<file path="src/rtl/dmem_arb_pkg.sv">
// Shared types and helpers for the data-memory arbiter.
// Holds the state encoding, the one-hot owner codes and the counter-width helper.
package dmem_arb_pkg;

    typedef enum logic [1:0] {
        ST_IDLE    = 2'd0,
        ST_LOCK_M1 = 2'd1,
        ST_RECOVER = 2'd2
    } arb_state_t;

    localparam logic [1:0] OWN_NONE = 2'b00;
    localparam logic [1:0] OWN_M0   = 2'b01;
    localparam logic [1:0] OWN_M1   = 2'b10;

    // Bits needed to hold values 0..max_val.
    function automatic int unsigned cnt_width(input int unsigned max_val);
        return (max_val < 1) ? 1 : $clog2(max_val + 1);
    endfunction

endpackage

</file>
<file path="src/rtl/dmem_arbiter_sat_counter.sv">
// Saturating up-counter with synchronous active-low reset, clear, load and increment.
// Priority is reset, then clear, then load, then increment.
module sat_counter #(
    parameter int unsigned W   = 4,
    parameter int unsigned MAX = 8
) (
    input  logic         clk,
    input  logic         reset,
    input  logic         clr,
    input  logic         inc,
    input  logic         load,
    input  logic [W-1:0] load_val,
    output logic [W-1:0] cnt
);

    always_ff @(posedge clk) begin
        if (!reset) begin
            cnt <= '0;
        end else if (clr) begin
            cnt <= '0;
        end else if (load) begin
            cnt <= load_val;
        end else if (inc && (cnt != W'(MAX))) begin
            cnt <= cnt + W'(1);
        end
    end

endmodule

</file>
<file path="src/rtl/dmem_arbiter.sv">
// Two-master data-memory arbiter: M0 (CPU) has fixed priority, M1 gets bounded
// starvation and locked bursts capped at BURST_MAX beats, followed by an M0 window.
module dmem_arbiter
    import dmem_arb_pkg::*;
#(
    parameter int unsigned AW        = 32,
    parameter int unsigned DW        = 32,
    parameter int unsigned MAX_WAIT  = 4,
    parameter int unsigned BURST_MAX = 8
) (
    input  logic            clk,
    input  logic            reset,
    input  logic            m0_req,
    input  logic [AW-1:0]   m0_addr,
    input  logic [DW-1:0]   m0_wdata,
    input  logic [DW/8-1:0] m0_we,
    output logic [DW-1:0]   m0_rdata,
    output logic            m0_ack,
    output logic            m0_stall,
    input  logic            m1_req,
    input  logic            m1_lock,
    input  logic [AW-1:0]   m1_addr,
    input  logic [DW-1:0]   m1_wdata,
    input  logic [DW/8-1:0] m1_we,
    output logic [DW-1:0]   m1_rdata,
    output logic            m1_ack,
    output logic [AW-1:0]   s_daddr,
    output logic [DW-1:0]   s_dwdata,
    output logic [DW/8-1:0] s_dwe,
    input  logic [DW-1:0]   s_drdata,
    output logic [1:0]      owner
);

    localparam int unsigned WW = cnt_width(MAX_WAIT);
    localparam int unsigned BW = cnt_width(BURST_MAX);

    arb_state_t    state, state_nxt;
    logic [1:0]    grant;
    logic [WW-1:0] wait_cnt;
    logic [BW-1:0] beat_cnt;
    logic          lock_hold;
    logic          wait_hit;
    logic          beat_load, beat_inc, beat_clr;

    assign lock_hold = (state == ST_LOCK_M1) && m1_req && m1_lock;
    assign wait_hit  = (wait_cnt == WW'(MAX_WAIT));

    always_ff @(posedge clk) begin
        if (!reset) begin
            state <= ST_IDLE;
        end else begin
            state <= state_nxt;
        end
    end

    // Reset gates the grant, so no ack or write strobe can escape during reset.
    always_comb begin
        grant = OWN_NONE;
        if (!reset) begin
            grant = OWN_NONE;
        end else if (lock_hold) begin
            grant = OWN_M1;
        end else if ((state == ST_RECOVER) && m0_req) begin
            grant = OWN_M0;
        end else if (m0_req && m1_req) begin
            grant = wait_hit ? OWN_M1 : OWN_M0;
        end else if (m0_req) begin
            grant = OWN_M0;
        end else if (m1_req) begin
            grant = OWN_M1;
        end
    end

    assign m0_ack = grant[0];
    assign m1_ack = grant[1];

    always_comb begin
        state_nxt = state;
        beat_load = 1'b0;
        beat_inc  = 1'b0;
        beat_clr  = 1'b0;
        unique case (state)
            ST_IDLE: begin
                if (m1_ack && m1_lock) begin
                    beat_load = 1'b1;
                    state_nxt = (BURST_MAX <= 1) ? ST_RECOVER : ST_LOCK_M1;
                end
            end
            ST_LOCK_M1: begin
                if (!lock_hold) begin
                    state_nxt = ST_RECOVER;
                end else begin
                    beat_inc = m1_ack;
                    // beat_cnt counts beats already done, so this ack is the last one.
                    if (beat_cnt == BW'(BURST_MAX - 1)) begin
                        state_nxt = ST_RECOVER;
                    end
                end
            end
            ST_RECOVER: begin
                beat_clr  = 1'b1;
                state_nxt = ST_IDLE;
            end
            default: begin
                state_nxt = ST_IDLE;
            end
        endcase
    end

    always_comb begin
        owner    = grant;
        m0_stall = m0_req & ~m0_ack;
        s_daddr  = '0;
        s_dwdata = '0;
        s_dwe    = '0;
        m0_rdata = '0;
        m1_rdata = '0;
        if (grant == OWN_M0) begin
            s_daddr  = m0_addr;
            s_dwdata = m0_wdata;
            s_dwe    = m0_we;
            m0_rdata = s_drdata;
        end else if (grant == OWN_M1) begin
            s_daddr  = m1_addr;
            s_dwdata = m1_wdata;
            s_dwe    = m1_we;
            m1_rdata = s_drdata;
        end
    end

    sat_counter #(
        .W   (WW),
        .MAX (MAX_WAIT)
    ) u_wait_cnt (
        .clk      (clk),
        .reset    (reset),
        .clr      (m1_ack | ~m1_req),
        .inc      (m1_req & ~m1_ack),
        .load     (1'b0),
        .load_val ('0),
        .cnt      (wait_cnt)
    );

    sat_counter #(
        .W   (BW),
        .MAX (BURST_MAX)
    ) u_beat_cnt (
        .clk      (clk),
        .reset    (reset),
        .clr      (beat_clr),
        .inc      (beat_inc),
        .load     (beat_load),
        .load_val (BW'(1)),
        .cnt      (beat_cnt)
    );

endmodule

</file>
<file path="config.mk">
export PLATFORM = ihp-sg13g2
export DESIGN_NAME = dmem_arbiter
export DESIGN_NICKNAME = d
export VERILOG_FILES = /design/src/rtl/dmem_arb_pkg.sv /design/src/rtl/dmem_arbiter_sat_counter.sv /design/src/rtl/dmem_arbiter.sv
export SDC_FILE = /design/constraint.sdc
export NUM_CORES = 1
export LEC_CHECK = 0
export ABC_AREA = 1
export BUFFER_PORTS_ARGS = -buffer_cell sg13g2_buf_2
export CAP_MARGIN = 25
export CORE_ASPECT_RATIO = 1.2
export CORE_UTILIZATION = 34
export CTS_CLUSTER_DIAMETER = 50
export DETAILED_ROUTE_END_ITERATION = 10
export GPL_TIMING_DRIVEN = 0
export HOLD_SLACK_MARGIN = 0.15
export PLACE_DENSITY_LB_ADDON = 0.08
export SETUP_SLACK_MARGIN = 0.15
export SLEW_MARGIN = 20
export SYNTH_ARGS = -nofsm -noshare
export SYNTH_HDL_FRONTEND = slang
export SYNTH_SLANG_ARGS = --single-unit
export TNS_END_PERCENT = 50
</file>
<file path="constraint.sdc">
create_clock -name clk -period 0.95 [get_ports clk]
set_input_delay 0.0475 -clock clk [delete_from_list [all_inputs] [get_ports clk]]
set_output_delay 0.0475 -clock clk [all_outputs]
set_load 0.02 [all_outputs]
</file>
Yosys cells after proc, flatten, opt, wreduce, memory -nomap -nowiden
Cells that the tools add are included.

Word-level logic and storage cells: 63. Flip-flop bits (word level): 9. Bits in latches: 0. RAM bits: 0. Input port bits: 173. Output and inout port bits: 137. ROM bits: 0. Memories kept: 0.

Bitwise gates (word level): 7. Mux-type cells: 27. Equality and inequality tests: 10. Multipliers: 0. Shift-type cells: 0. Magnitude comparators: 0. Divide/modulo/power cells: 0. Reductions and logical operators: 13. Add/sub/neg operators: 2.

Operator list (number): $mux W32 (7); $mux W2 (10); $mux W4 (2); $logic_and A1 B1 Y1 (7); $mux W1 (7); $add A4 B1 Y4 const B (1); $eq A2 B1 Y1 const B (2); $eq A2 B2 Y1 const B (2); $eq A4 B3 Y1 const B (1); $ne A4 B4 Y1 const B (1); $not A1 Y1 (4); $pmux W2 S2 (1); $reduce_or A2 Y1 (2); $add A3 B1 Y3 const B (1); $eq A3 B3 Y1 const B (1); $ne A3 B2 Y1 const B (1); $ne A3 B3 Y1 const B (1); $reduce_or A3 Y1 (1); $and A1 B1 Y1 (2); $logic_not A2 Y1 (1); $ne A2 B2 Y1 const B (1); $reduce_and A2 Y1 (1); $reduce_bool A2 Y1 (1); $or A1 B1 Y1 (1).

Depth between registers and ports, before layout
Depth after elaboration: 11. Mapped depth: 10. Mapped depth without buffers: 8.

By module
From an unflattened synthesis, not the netlist that was laid out.

Cell total of the unflattened synthesis: 437. Area, all modules: 4185.8 um^2.

Modules (own cells, without submodules): dmem_arbiter (sequential area each 98.0 um^2, area each 3304.0 um^2, times used 1, cells each 368); sat_counter at u_beat_cnt (sequential area each 196.0 um^2, area each 518.9 um^2, times used 1, cells each 41); sat_counter at u_wait_cnt (sequential area each 147.0 um^2, area each 362.8 um^2, times used 1, cells each 28).

Least setup slack after synthesis
OpenSTA, ideal clock, no wires.

Path type: flip-flop to output port. Start point: register u_wait_cnt.cnt[0]. End point: output owner[1]. Path buffers: 3. Arrival time: 0.945 ns. Path slack: -0.042 ns. Data required time: 0.902 ns. Stages on the path, launching flop included: 9. Cell sequence: dfrbpq_1 > nor3_2 > nand2_1 > nand2_1 > nand2_2 > buf_4 > buf_2 > inv_1 > buf_1.

Cells in the longest elaborated chain, start to end: 6.

RTL lines: start: declaration (line dmem_arbiter_sat_counter.sv:13) `output logic [W-1:0] cnt`; start signal: assignment (line dmem_arbiter_sat_counter.sv:22) `cnt <= load_val;`; start signal: assignment (line dmem_arbiter_sat_counter.sv:24) `cnt <= cnt + W'(1);`; $eq A3 B3 Y1 (line dmem_arbiter.sv:46) `assign wait_hit = (wait_cnt == WW'(MAX_WAIT));`; $mux W2 (line dmem_arbiter.sv:66) `grant = wait_hit ? OWN_M1 : OWN_M0;`; $mux W2 (line dmem_arbiter.sv:65) `end else if (m0_req && m1_req) begin`; $mux W2 (line dmem_arbiter.sv:63) `end else if ((state == ST_RECOVER) && m0_req) begin`; $mux W2 (line dmem_arbiter.sv:61) `end else if (lock_hold) begin`; $mux W2 (line dmem_arbiter.sv:59) `if (!reset) begin`; end: declaration (line dmem_arbiter.sv:31) `output logic [1:0] owner`.

Every way passes these cells.

Worst setup path after layout
Start point: register u_wait_cnt.cnt[2]. End point: register u_wait_cnt.cnt[0].

Cells in the longest elaborated chain, start to end: 9.

RTL lines: $eq A3 B3 Y1 (line dmem_arbiter.sv:46); $mux W2 (line dmem_arbiter.sv:66); $mux W2 (line dmem_arbiter.sv:65); $mux W2 (line dmem_arbiter.sv:63); $mux W2 (line dmem_arbiter.sv:61); $mux W2 (line dmem_arbiter.sv:59); $not A1 Y1 (line dmem_arbiter.sv:138) `.inc (m1_req & ~m1_ack),`; $and A1 B1 Y1 (line dmem_arbiter.sv:138); $logic_and A1 B1 Y1 (line dmem_arbiter_sat_counter.sv:23) `end else if (inc && (cnt != W'(MAX))) begin`.

Parallel ways exist; a longest one is shown, timed or not. A chain may end at the register's enable or synchronous reset.

==> qor.txt <==
=======================================================================================
Average wire per standard cell ...........................................      34.7 um
Part of the Yosys area used for sequential elements ......................        13.1%
Most area-hungry cell type in the Yosys netlist .......................... sg13g2_nand2_1
Capturing element type of the critical path ..............................     register
Final standard cell count with taps included and fillers excluded ........          808
Clock tree from TritonCTS ................................................        built
Area of the core region ..................................................     9550 um2
H-tree depth reported by CTS .............................................            1
Total of warnings raised by yosys ........................................            1
CTS Hold Buffers Added ...................................................            1
Data arrival at the endpoint of the critical path ........................      1.62 ns
VDD IR-drop max ..........................................................      3.95 mV
Path type of the worst min-delay path .................................... input port to register
Clock insertion delay at the later pin of the skew report ................      0.17 ns
All-layer global routing usage ...........................................        14.4%
Average cell area after synthesis ........................................     8.41 um2
Total of flip-flops plus latches after synthesis .........................            9
Highest-count cells in the layout ignoring fill and taps ................. 292 x sg13g2_buf_2, 110 x sg13g2_inv_1, 69 x sg13g2_o21ai_1
Startpoint-to-endpoint class of the critical path ........................ register to register
I/O pin total ............................................................          310
Setup TNS after final layout .............................................    -68.60 ns
Router iterations before antenna repair ..................................            5
Mapped cell area .........................................................     3370 um2
Number of clock sinks seen by CTS ........................................            9
Die area .................................................................   18,100 um2
Type of origin of the critical path ......................................     register
Placed cell count ........................................................          739
Register clock-pin slew on the reported worst setup and hold paths .......      0.05 ns
Gate count after technology mapping ......................................          401
Slew at the pin with the worst max-slew slack ............................     0.188 ns
Switching power as a share of total power ................................        37.4%
Detail Route Antenna Nets ................................................            0
Top cell type's share of synthesized area ................................        18.7%
Clock buffers created by TritonCTS .......................................            3
Global placement routability congestion ..................................        0.590
Horizontal extent of the die .............................................       126 um
Vertical die dimension ...................................................       144 um
# nets final .............................................................          982
# port buffers ...........................................................          309
Number of violations reported at the end of detailed-routing iteration 0 .          687
Well-Tap Cells ...........................................................            0
Maximum number of pins on one net before global-route repair .............            9
Reg2reg start ............................................................ u_wait_cnt.cnt[2]$_SDFFE_PP0P_
Violated checks .......................................................... negative setup slack
Total vias in the final route ............................................        4,817
Synth area leaders ....................................................... sg13g2_nand2_1 19%, sg13g2_o21ai_1 19%, sg13g2_inv_1 18%
Post-layout worst setup margin ...........................................    -0.612 ns
Final Slew Violations ....................................................            0
Number of distinct library cells after synthesis .........................           20
Post-Route Utilization ...................................................        96.0%
Worst max-slew margin expressed relative to the limit ....................        92.5%
Fin crit share ...........................................................         164%
Total wire length ........................................................    28,000 um
CTS root buf ............................................................. sg13g2_buf_4
Detailed placer's ending HPWL ............................................    16,300 um
Initial Util .............................................................        35.3%
Result of the run ........................................................ finished with violations
Required time of the critical path .......................................      1.01 ns
Number of max-fanout violations in the final report ......................            0
Number of buffers on the longest clock path ..............................            2
Vias in the first global route ...........................................        3,683
Sum of overflow across all layers after global routing ...................            0
Logic gate share of total power ..........................................        67.5%
Setup-failing EPs final ..................................................          146
Reg area .................................................................      448 um2
Leakage power total ......................................................       185 nW
Power per Cell Area ......................................................   250 nW/um2
Psw ......................................................................     0.859 mW
First-pass GRT wire length ...............................................    28,900 um
Count of final hold-check violations .....................................            0
Number of max-cap violations .............................................            0
Unrepaired setup endpoints after global routing ..........................         true
Clock network power share ................................................         9.5%
Worst Setup SP ........................................................... u_wait_cnt.cnt[2]$_SDFFE_PP0P_
Average via count per standard cell ......................................         5.96
Sequential Power Share ...................................................        23.0%
Number of cell rows ......................................................           28
Highest attainable clock frequency .......................................      640 MHz
Hold wc startpoint .......................................................        reset
Total area of multi-input combinational cells ............................     2520 um2
Internal power ...........................................................      1.44 mW
Number of antenna repair diodes ..........................................            0
Layout Skew ..............................................................   0.00816 ns
Fraction of final layout cells sized beyond drive strength 1 .............        63.6%
Crit path time final .....................................................      1.56 ns
Largest fanout on the critical path ......................................            2
Area added between synthesis and finish ..................................         172%
Fillers ..................................................................          153
Most common cell after layout, fill and taps aside ....................... sg13g2_buf_2
Antenna violations before repair .........................................            0
Detailed-route DRC error count ...........................................            0
=======================================================================================
## power by group through the flow
| stage | logic (mW) | clock network (mW) | registers, mW |
|---|---|---|---|
| finish | 1.55 | 0.219 | 0.528 |
| detailed placement | 0.947 | 0 | 0.533 |
| floorplan | 0.422 | 0 | 0.532 |
| global placement | 0.912 | 0 | 0.532 |
| global route | 1.61 | 0.230 | 0.528 |
| CTS | 1.19 | 0.208 | 0.527 |
## cells in the mapped netlist
cell type / number
sg13g2_nand2_1: 87
sg13g2_xnor2_1: 4
sg13g2_nor3_2: 2
sg13g2_and3_1: 1
sg13g2_buf_4: 6
sg13g2_and2_1: 1
sg13g2_inv_2: 3
sg13g2_nand3_1: 4
sg13g2_dfrbpq_1: 9
sg13g2_inv_1: 110
sg13g2_nor2_1: 72
sg13g2_nor2_2: 1
sg13g2_nor3_1: 1
sg13g2_nand2_2: 4
sg13g2_tiehi: 1
sg13g2_nor2b_1: 6
sg13g2_buf_2: 10
sg13g2_o21ai_1: 69
sg13g2_buf_1: 7
sg13g2_a21oi_1: 3
## path summary, 6_finish.rpt
kind,end,slack [ns],cells past startpoint
worst min register to register,u_beat_cnt.cnt[3]$_SDFFE_PP0P_,0.42,3
worst max-delay path,u_wait_cnt.cnt[0]$_SDFFE_PP0P_,-0.61,18
worst min-delay path,u_wait_cnt.cnt[1]$_SDFFE_PP0P_,0.14,3
worst max register to register,u_wait_cnt.cnt[0]$_SDFFE_PP0P_,-0.61,18
## cells by family (layout without fill, tap and decap cells)
family,after synthesis,count (layout),share of synthesized area (%)
simple gates,179,179,40.4
compound gates,72,72,19.4
xor+xnor,4,4,1.72
flops,9,9,13.1
other cells,1,9,0.215
buf+inv,136,535,25.2
## metrics by stage
stage               total power, mW  instance area (um2)  worst slack (ns)  hold slack, ns
floorplan                     0.954                 3470            0.0330           0.161
global placement               1.44                 6270            -0.121           0.253
detailed placement             1.48                 6420            -0.468           0.256
CTS                            1.92                 7950            -0.376          0.0929
global route                   2.37                 9170            -0.707           0.155
finish                         2.30                 9170            -0.612           0.138
## cell type report
class                   count  share of cell area, %
clock buffers               3                  0.475
multi-input cells         255                   27.5
inverters                 113                   6.87
tie cells                   9                  0.712
repair buffers            395                   51.7
plain buffers              23                   7.86
clock inverters             1                 0.0594
flip-flops and latches      9                   4.89
## routing by layer
metal   part of all wire (%)  track usage [%]  wire length (um)
Metal5                  0.20                0                57
Metal4                    17             1.27              4780
Metal3                    36             20.6             10100
Metal2                    47             37.9             13100
## sequential cells by signal, indices dropped and copies added, names as in the netlist
signal          cells
u_beat_cnt.cnt      4
u_wait_cnt.cnt      3
state               2
## worst max-delay path: stages, from the launching register on
cell and delay, ns:
sg13g2_dfrbpq_2 0.20, sg13g2_inv_2 0.04, sg13g2_nor3_2 0.11, sg13g2_buf_1 0.11, sg13g2_buf_1 0.08, sg13g2_buf_1 0.07
sg13g2_buf_1 0.07, sg13g2_buf_1 0.06, sg13g2_buf_1 0.06, sg13g2_buf_1 0.07, sg13g2_buf_1 0.07, sg13g2_buf_1 0.07
sg13g2_buf_1 0.07, sg13g2_buf_1 0.06, sg13g2_buf_1 0.06, sg13g2_buf_1 0.07, sg13g2_buf_1 0.07, sg13g2_nor2_1 0.04
sg13g2_nor2b_1 0.07
## repair_timing
item	in CTS	in global routing
resized for setup	151	142
endpoints found under the hold margin	5	4
pin swaps	13	6
setup buffers	47	17
endpoints found under the setup margin	145	146
Note: power is estimated with default switching activity, not from simulation.
